## src/rtl/conv_enc_pkg.sv

```systemverilog
// rtl/conv_enc_pkg.sv - shared types and constants for the streaming convolutional encoder
package conv_enc_pkg;

   // Frame phase: data bits from upstream, then the zero-tail flush
   typedef enum logic [0:0] {
      CONV_DATA = 1'b0,
      CONV_TAIL = 1'b1
   } conv_state_e;

   // Generators of the legacy (2,1,4) encoder: out_sym[1] taps 1111, out_sym[0] taps 1101
   localparam logic [7:0] CONV_GEN_K4_N2 = 8'b1111_1101;

   // Width of a counter that must hold the K-1 tail encodes of a frame
   function automatic int conv_tail_cnt_w(input int k);
      return $clog2(k);
   endfunction

endpackage

```

## src/rtl/conv_encoder_stream_if.sv

```systemverilog
// rtl/conv_encoder_stream_if.sv - bit-in / symbol-out handshake bundle of the encoder
interface conv_encoder_stream_if #(
   parameter int N = 2
);
   logic         in_valid;
   logic         in_ready;
   logic         in_bit;
   logic         in_last;
   logic         out_valid;
   logic         out_ready;
   logic [N-1:0] out_sym;
   logic         out_last;

   // Environment side: bit source upstream and symbol sink downstream
   modport master (
      output in_valid, in_bit, in_last, out_ready,
      input  in_ready, out_valid, out_sym, out_last
   );

   // Encoder side
   modport slave (
      input  in_valid, in_bit, in_last, out_ready,
      output in_ready, out_valid, out_sym, out_last
   );
endinterface

```

## src/rtl/conv_enc_parity.sv

```systemverilog
// rtl/conv_enc_parity.sv - combinational generator taps over the encoder window
module conv_enc_parity
   import conv_enc_pkg::*;
#(
   parameter int             K   = 4,
   parameter int             N   = 2,
   parameter logic [N*K-1:0] GEN = CONV_GEN_K4_N2
) (
   input  logic [K-1:0] win,
   output logic [N-1:0] sym
);

   // Each output bit is the XOR of the window bits its generator selects
   always_comb begin
      sym = '0;
      for (int j = 0; j < N; j++) begin
         sym[j] = ^(GEN[j*K +: K] & win);
      end
   end

endmodule

```

## src/rtl/conv_encoder_stream.sv

```systemverilog
// rtl/conv_encoder_stream.sv - streaming rate 1/N encoder; CONV_ENC_TAIL_EN enables zero-tail frames
module conv_encoder_stream
   import conv_enc_pkg::*;
#(
   parameter int             K   = 4,
   parameter int             N   = 2,
   parameter logic [N*K-1:0] GEN = CONV_GEN_K4_N2
) (
   input  logic                 clk,
   input  logic                 reset,
   conv_encoder_stream_if.slave bus
);

   logic [K-2:0] sr;          // sr[K-2] is the newest bit, sr[0] the oldest
   logic [N-1:0] sym_q;
   logic         valid_q;
   logic         last_q;

   logic         slot_free;
   logic         in_ready;
   logic         in_fire;
   logic         encode;
   logic         enc_u;
   logic         enc_last;
   logic         enc_clear;
   logic [K-1:0] win;
   logic [N-1:0] enc_sym;

   // The one-deep output register can take a new symbol when empty or draining
   assign slot_free = !valid_q || bus.out_ready;
   assign in_fire   = bus.in_valid && in_ready;
   assign win       = {enc_u, sr};

   conv_enc_parity #(
      .K   (K),
      .N   (N),
      .GEN (GEN)
   ) u_parity (
      .win (win),
      .sym (enc_sym)
   );

`ifdef CONV_ENC_TAIL_EN
   localparam int         CW     = conv_tail_cnt_w(K);
   localparam logic [0:0] S_DATA = CONV_DATA;
   localparam logic [0:0] S_TAIL = CONV_TAIL;

   logic [0:0]    state;
   logic [CW-1:0] tail_cnt;

   // In TAIL the encoder feeds zeros, blocks upstream and encodes whenever the slot frees
   always_comb begin
      in_ready  = (state == S_DATA) && slot_free;
      enc_u     = (state == S_DATA) ? bus.in_bit : 1'b0;
      encode    = in_fire || ((state == S_TAIL) && slot_free);
      enc_last  = (state == S_TAIL) && (tail_cnt == CW'(1));
      enc_clear = 1'b0;
   end

   // Frame FSM: the last data bit arms K-1 tail encodes, the final one returns to DATA
   always_ff @(posedge clk) begin
      if (reset) begin
         state    <= S_DATA;
         tail_cnt <= '0;
      end else if (state == S_DATA) begin
         if (in_fire && bus.in_last) begin
            state    <= S_TAIL;
            tail_cnt <= CW'(K - 1);
         end
      end else if (encode) begin
         tail_cnt <= tail_cnt - CW'(1);
         if (tail_cnt == CW'(1)) begin
            state <= S_DATA;
         end
      end
   end
`else
   // Without a tail the frame ends on its last data symbol and the register restarts from zero
   always_comb begin
      in_ready  = slot_free;
      enc_u     = bus.in_bit;
      encode    = in_fire;
      enc_last  = bus.in_last;
      enc_clear = bus.in_last;
   end
`endif

   // Shift register and output symbol register; an encode always lands in a free slot
   always_ff @(posedge clk) begin
      if (reset) begin
         sr      <= '0;
         sym_q   <= '0;
         last_q  <= 1'b0;
         valid_q <= 1'b0;
      end else if (encode) begin
         sym_q   <= enc_sym;
         last_q  <= enc_last;
         valid_q <= 1'b1;
         sr      <= enc_clear ? '0 : win[K-1:1];
      end else if (slot_free) begin
         valid_q <= 1'b0;
      end
   end

   assign bus.in_ready  = in_ready;
   assign bus.out_valid = valid_q;
   assign bus.out_sym   = sym_q;
   assign bus.out_last  = last_q;

endmodule

```

## src/flat_wrapper.sv

```systemverilog
// flat-port wrapper written by rule: the top's interface ports become plain ports
module conv_encoder_stream_flat import conv_enc_pkg::*;
#(
   parameter int             K   = 4,
   parameter int             N   = 2,
   parameter logic [N*K-1:0] GEN = CONV_GEN_K4_N2
)
  (clk, reset, bus_in_valid, bus_in_bit, bus_in_last, bus_out_ready, bus_in_ready, bus_out_valid, bus_out_sym, bus_out_last);
  conv_encoder_stream_if #(.N(N)) bus_i ();
  input  logic clk;
  input  logic reset;
  input wire logic [$bits(bus_i.in_valid)-1:0] bus_in_valid;
  input wire logic [$bits(bus_i.in_bit)-1:0] bus_in_bit;
  input wire logic [$bits(bus_i.in_last)-1:0] bus_in_last;
  input wire logic [$bits(bus_i.out_ready)-1:0] bus_out_ready;
  output wire logic [$bits(bus_i.in_ready)-1:0] bus_in_ready;
  output wire logic [$bits(bus_i.out_valid)-1:0] bus_out_valid;
  output wire logic [$bits(bus_i.out_sym)-1:0] bus_out_sym;
  output wire logic [$bits(bus_i.out_last)-1:0] bus_out_last;
  assign bus_i.in_valid = bus_in_valid;
  assign bus_i.in_bit = bus_in_bit;
  assign bus_i.in_last = bus_in_last;
  assign bus_i.out_ready = bus_out_ready;
  assign bus_in_ready = bus_i.in_ready;
  assign bus_out_valid = bus_i.out_valid;
  assign bus_out_sym = bus_i.out_sym;
  assign bus_out_last = bus_i.out_last;
  conv_encoder_stream #(.K(K), .N(N), .GEN(GEN)) u_core (.clk(clk), .reset(reset), .bus(bus_i));
endmodule
```

## config.mk

```make
export PLATFORM = ihp-sg13g2
export DESIGN_NAME = conv_encoder_stream_flat
export DESIGN_NICKNAME = d
export VERILOG_FILES = /design/src/rtl/conv_enc_pkg.sv /design/src/rtl/conv_encoder_stream_if.sv /design/src/rtl/conv_enc_parity.sv /design/src/rtl/conv_encoder_stream.sv /design/src/flat_wrapper.sv
export SDC_FILE = /design/constraint.sdc
export NUM_CORES = 1
export LEC_CHECK = 0
export ABC_AREA = 1
export BUFFER_PORTS_ARGS = -buffer_cell sg13g2_buf_2
export CELL_PAD_IN_SITES_DETAIL_PLACEMENT = 0
export CELL_PAD_IN_SITES_GLOBAL_PLACEMENT = 1
export CORE_AREA = 20 20 83 86
export CTS_CLUSTER_DIAMETER = 200
export DETAILED_ROUTE_END_ITERATION = 10
export DIE_AREA = 0 0 103 106
export PLACE_DENSITY_LB_ADDON = 0.1
export RECOVER_POWER = 25
export SLEW_MARGIN = 20
export SYNTH_ARGS = -nofsm -noshare
export SYNTH_HDL_FRONTEND = slang
export SYNTH_SLANG_ARGS = --single-unit
```

## constraint.sdc

```tcl
create_clock -name clk -period 1.41 [get_ports clk]
set_input_delay 0.423 -clock clk [delete_from_list [all_inputs] [get_ports clk]]
set_output_delay 0.423 -clock clk [all_outputs]
set_load 0.05 [all_outputs]
```

# Word level (Yosys, flattened, before mapping)
# Cells that the tools add are included.
# op_classes
mux,3
reduce_logical,6
# op_table
op,count
4-bit XOR reduction,2
3-bit two-way mux,1
1-bit two-way mux,2
2-bit nonzero test,1
1-bit logical AND,1
1-bit zero test,1
1-bit logical OR,1
# totals
reg_bits,7
in_bits,6
output_inout_bits,5
wordCells,13

# Longest topological paths before layout
# depth
word_depth,4
depth_mapped,8
depth_no_buf,8

# Hierarchy
# A second synthesis with hierarchy kept.
# unflattened
hier_cells,65
area_unflattened_um2,811.0
# modules_own_cells
module,instances,cells_each,area_per_inst_um2,seq_area_each_um2
conv_encoder_stream,1,48,660.4,342.9
conv_enc_parity,1,17,150.6,0.0

# Worst setup path before layout
# OpenSTA, ideal clock, no wires.
# synth_timing
path_kind,input-to-output
start,input bus_out_ready
end,output bus_in_ready
arrival_ns,0.627
required_time_ns,0.987
setup_slack_ns,0.360
stages,1
path_buffers,0
path_cell_list,nand2b_2
# synth_via
elab_chain_len,1
# synth_rtl
item,line,text
from (decl),flat_wrapper.sv:15,input wire logic [$bits(bus_i.out_ready)-1:0] bus_out_ready;
1-bit logical OR,conv_encoder_stream.sv:30,assign slot_free = !valid_q || bus.out_ready;
to (decl),flat_wrapper.sv:16,output wire logic [$bits(bus_i.in_ready)-1:0] bus_in_ready;
# No other way between the ends.

# Worst setup path after layout
# Same ends and word-level chain as after synthesis.

==> results.sh <==
export IMPL_p_sw_uw=87.5
export IMPL_synth_cells=41
export IMPL_cts_resized=0
export IMPL_use_metal3=0.0326
export IMPL_drc=0
export IMPL_finalSetupViolations=0
export IMPL_yosys_area_top_type_share=0.553
export IMPL_start_util=0.164
export IMPL_cts_sinks=7
export IMPL_crit_path_start_kind="primary input"
export IMPL_synth_area_per_cell_sq_um=15.1
export IMPL_rr_worst_depth=6
export IMPL_drive_gt1_frac=0.230
export IMPL_pre_cts_ws_ns=0.250
export IMPL_rows=16
export IMPL_post_drt_wl_per_cell_um=20.5
export IMPL_pwr_share_comb=0.119
export IMPL_pin_count=11
export IMPL_status="finished clean"
export IMPL_grt_pass1_vias=337
export IMPL_maxCapViolCount=0
export IMPL_io_buffers=10
export IMPL_layout_cells_non_filler=61
export IMPL_die_x_um=103
export IMPL_overflow=0
export IMPL_hold_class="flip-flop to flip-flop"
export IMPL_power_density_mw_per_mm2=549
export IMPL_yosys_top_cells_count="dfrbpq_1 (7), nand2_1 (7), inv_1 (6)"
export IMPL_post_dp_hpwl_um=985
export IMPL_ir_drop_mv=1.29
export IMPL_r2r_end="u_core.bus.out_sym[1]"
export IMPL_p_seq_frac=0.661
export IMPL_p_int_uw=338
export IMPL_critPathKind="primary input to output port"
export IMPL_synth_top_area_cell="dfrbpq_1"
export IMPL_core_sq_mm=0.00377
export IMPL_grtUsageTotal=0.0197
export IMPL_netlist_cell_type_count=15
export IMPL_finalWorstSetupSlack_ns=0.247
export IMPL_rsz0062_at_grt="false"
export IMPL_area_delta_synth_final_pct=25.1
export IMPL_clk_latency_ns=0.15
export IMPL_final_nets=68
export IMPL_ctsHoldBuffers=0
export IMPL_top_usage_layer="Metal2"
export IMPL_tightest_slew_ns=0.208
export IMPL_required_ns=0.99
export IMPL_cp_data_arrival_time_ns=0.74
export IMPL_drv_slew=0
export IMPL_place_inst=57
export IMPL_cts_tree="done"
export IMPL_switching_share=0.205
export IMPL_root_buffer="buf_2"
export IMPL_synthTopCellsByArea="dfrbpq_1 (55%), nand2_1 (8.2%), inv_1 (5.3%), a22oi_1 (5.2%), nor2_1 (4.7%)"
export IMPL_cp_end_kind="output port"
export IMPL_timing_final_crit_share=0.824
export IMPL_grt_max_degree=8
export IMPL_cp_endpoint="bus_in_ready"
export IMPL_n_tap_cell=0
export IMPL_clock_path_buffers=2
export IMPL_cts_setup_buffers=0
export IMPL_drt_iter0_markers=7
export IMPL_vias_per_cell=4.59
export IMPL_p_leak_nw=186
export IMPL_clkPwrFrac=0.220
export IMPL_grt_util_metal4=0
export IMPL_gp_congestion=0.491
export IMPL_h_tree_depth=1
export IMPL_synth_seq_cells=7
export IMPL_syn_area_sq_um=621
export IMPL_tns_ns=0
export IMPL_p_total_uw=426
export IMPL_clkSlewWorstSetupHoldPaths_ns=0.05
export IMPL_cp_startpoint="bus_out_ready"
export IMPL_drv_fanout=0
export IMPL_detail_route_antenna_nets=0
export IMPL_drtPass1Iterations=4
export IMPL_finalCriticalPeriod_ns=1.16
export IMPL_critPathMaxFanout=3
export IMPL_antenna_found_initial=0
export IMPL_yosysWarningCount=1
export IMPL_clock_fmax_ghz=0.860
export IMPL_die_h_um=106
export IMPL_reg2reg_setup_slack_ns=0.54
export IMPL_relSlewSlack=0.917
export IMPL_fin_skew_ns=0.00632
export IMPL_ys_seq_area_frac=0.553
export IMPL_use_metal2=0.0483
export IMPL_numCtsBuffers=3
export IMPL_antennaDiodeCount=0
export IMPL_routed_wl_um=1250
export IMPL_finalHoldViolCount=0
export IMPL_routed_via_count=280
export IMPL_r2r_start="u_core.bus.out_valid"
export IMPL_ys_flop_type="dfrbpq_1"
export IMPL_num_fill_cells=288
export IMPL_grt_pass1_wl_um=2130
export IMPL_die_area_sq_mm=0.0109
worst min path at each step:
| stage | startpoint | end | depth (start not counted) |
|---|---|---|---|
| final | u_core.bus.out_last | u_core.bus.out_last | 2 |
| after detailed placement | u_core.bus.out_last | u_core.bus.out_last | 2 |
| after global placement | u_core.bus.out_last | u_core.bus.out_last | 2 |
| after CTS | u_core.bus.out_last | u_core.bus.out_last | 2 |
| after global routing | u_core.bus.out_last | u_core.bus.out_last | 2 |
| after floorplan | u_core.sr[0] | u_core.sr[0] | 2 |
flip-flops by register name (all words and copies together) (netlist names):
name	count
u_core.bus.out_sym	2
u_core.sr	3
u_core.bus.out_valid	1
u_core.bus.out_last	1
critical path, stage by stage:
cell	delay, ns
buf_2	0.05
nand2b_1	0.10
buf_2	0.16
power groups by stage:
| stage | combinational (mW) | sequential, mW | clock, mW |
|---|---|---|---|
| 6_report | 0.0507 | 0.282 | 0.0936 |
| 2_1_floorplan | 0.0201 | 0.300 | 0 |
| 3_3_place_gp | 0.0529 | 0.286 | 0 |
| 3_5_place_dp | 0.0530 | 0.286 | 0 |
| 5_1_grt | 0.0567 | 0.282 | 0.111 |
| 4_1_cts | 0.0531 | 0.282 | 0.101 |
through the flow:
| stage | hold WS, ns | instance area [sq um] | util |
|---|---|---|---|
| global placement | 0.305 | 755 | 0.200 |
| floorplan | 0.305 | 664 | - |
| finish | 0.315 | 777 | 0.206 |
| CTS | 0.322 | 787 | 0.209 |
| global route | 0.332 | 777 | 0.206 |
| detailed placement | 0.307 | 755 | 0.200 |
placed cells by master (no fill, tap or decap):
cell type	count
nor2_2	1
dfrbpq_1	7
nand2_1	8
nor2b_1	2
nor2_1	4
nand3_1	2
o21ai_1	1
buf_2	13
a21oi_1	3
inv_1	8
nand2b_1	1
nor3_1	1
a22oi_1	3
tiehi	7
metal layers:
metal / routed length (um) / vias up / share of wire
Metal5: 0 / - / 0
Metal4: 0 / 0 / 0
Metal3: 609 / 0 / 0.49
Metal2: 640 / 113 / 0.51
Metal1: - / 167 / -
logic make-up after synthesis:
kind of cell	count (synthesis)	synth area share
AO/OA/AOI/OAI	7	0.111
buffers and inverters	7	0.0643
other	1	0.0117
AND/OR/NAND/NOR	19	0.260
flip-flops	7	0.553
area by class of cell:
type,instances,area [sq um],area share
inverter,7,38.1,0.0491
multi-input combinational,26,221,0.285
tie,7,50.8,0.0654
clock inverter,1,5.44,0.00701
clock buffer,3,27.2,0.0350
timing repair buffer,10,90.7,0.117
sequential,7,343,0.442
(Power assumes the default switching activity.)
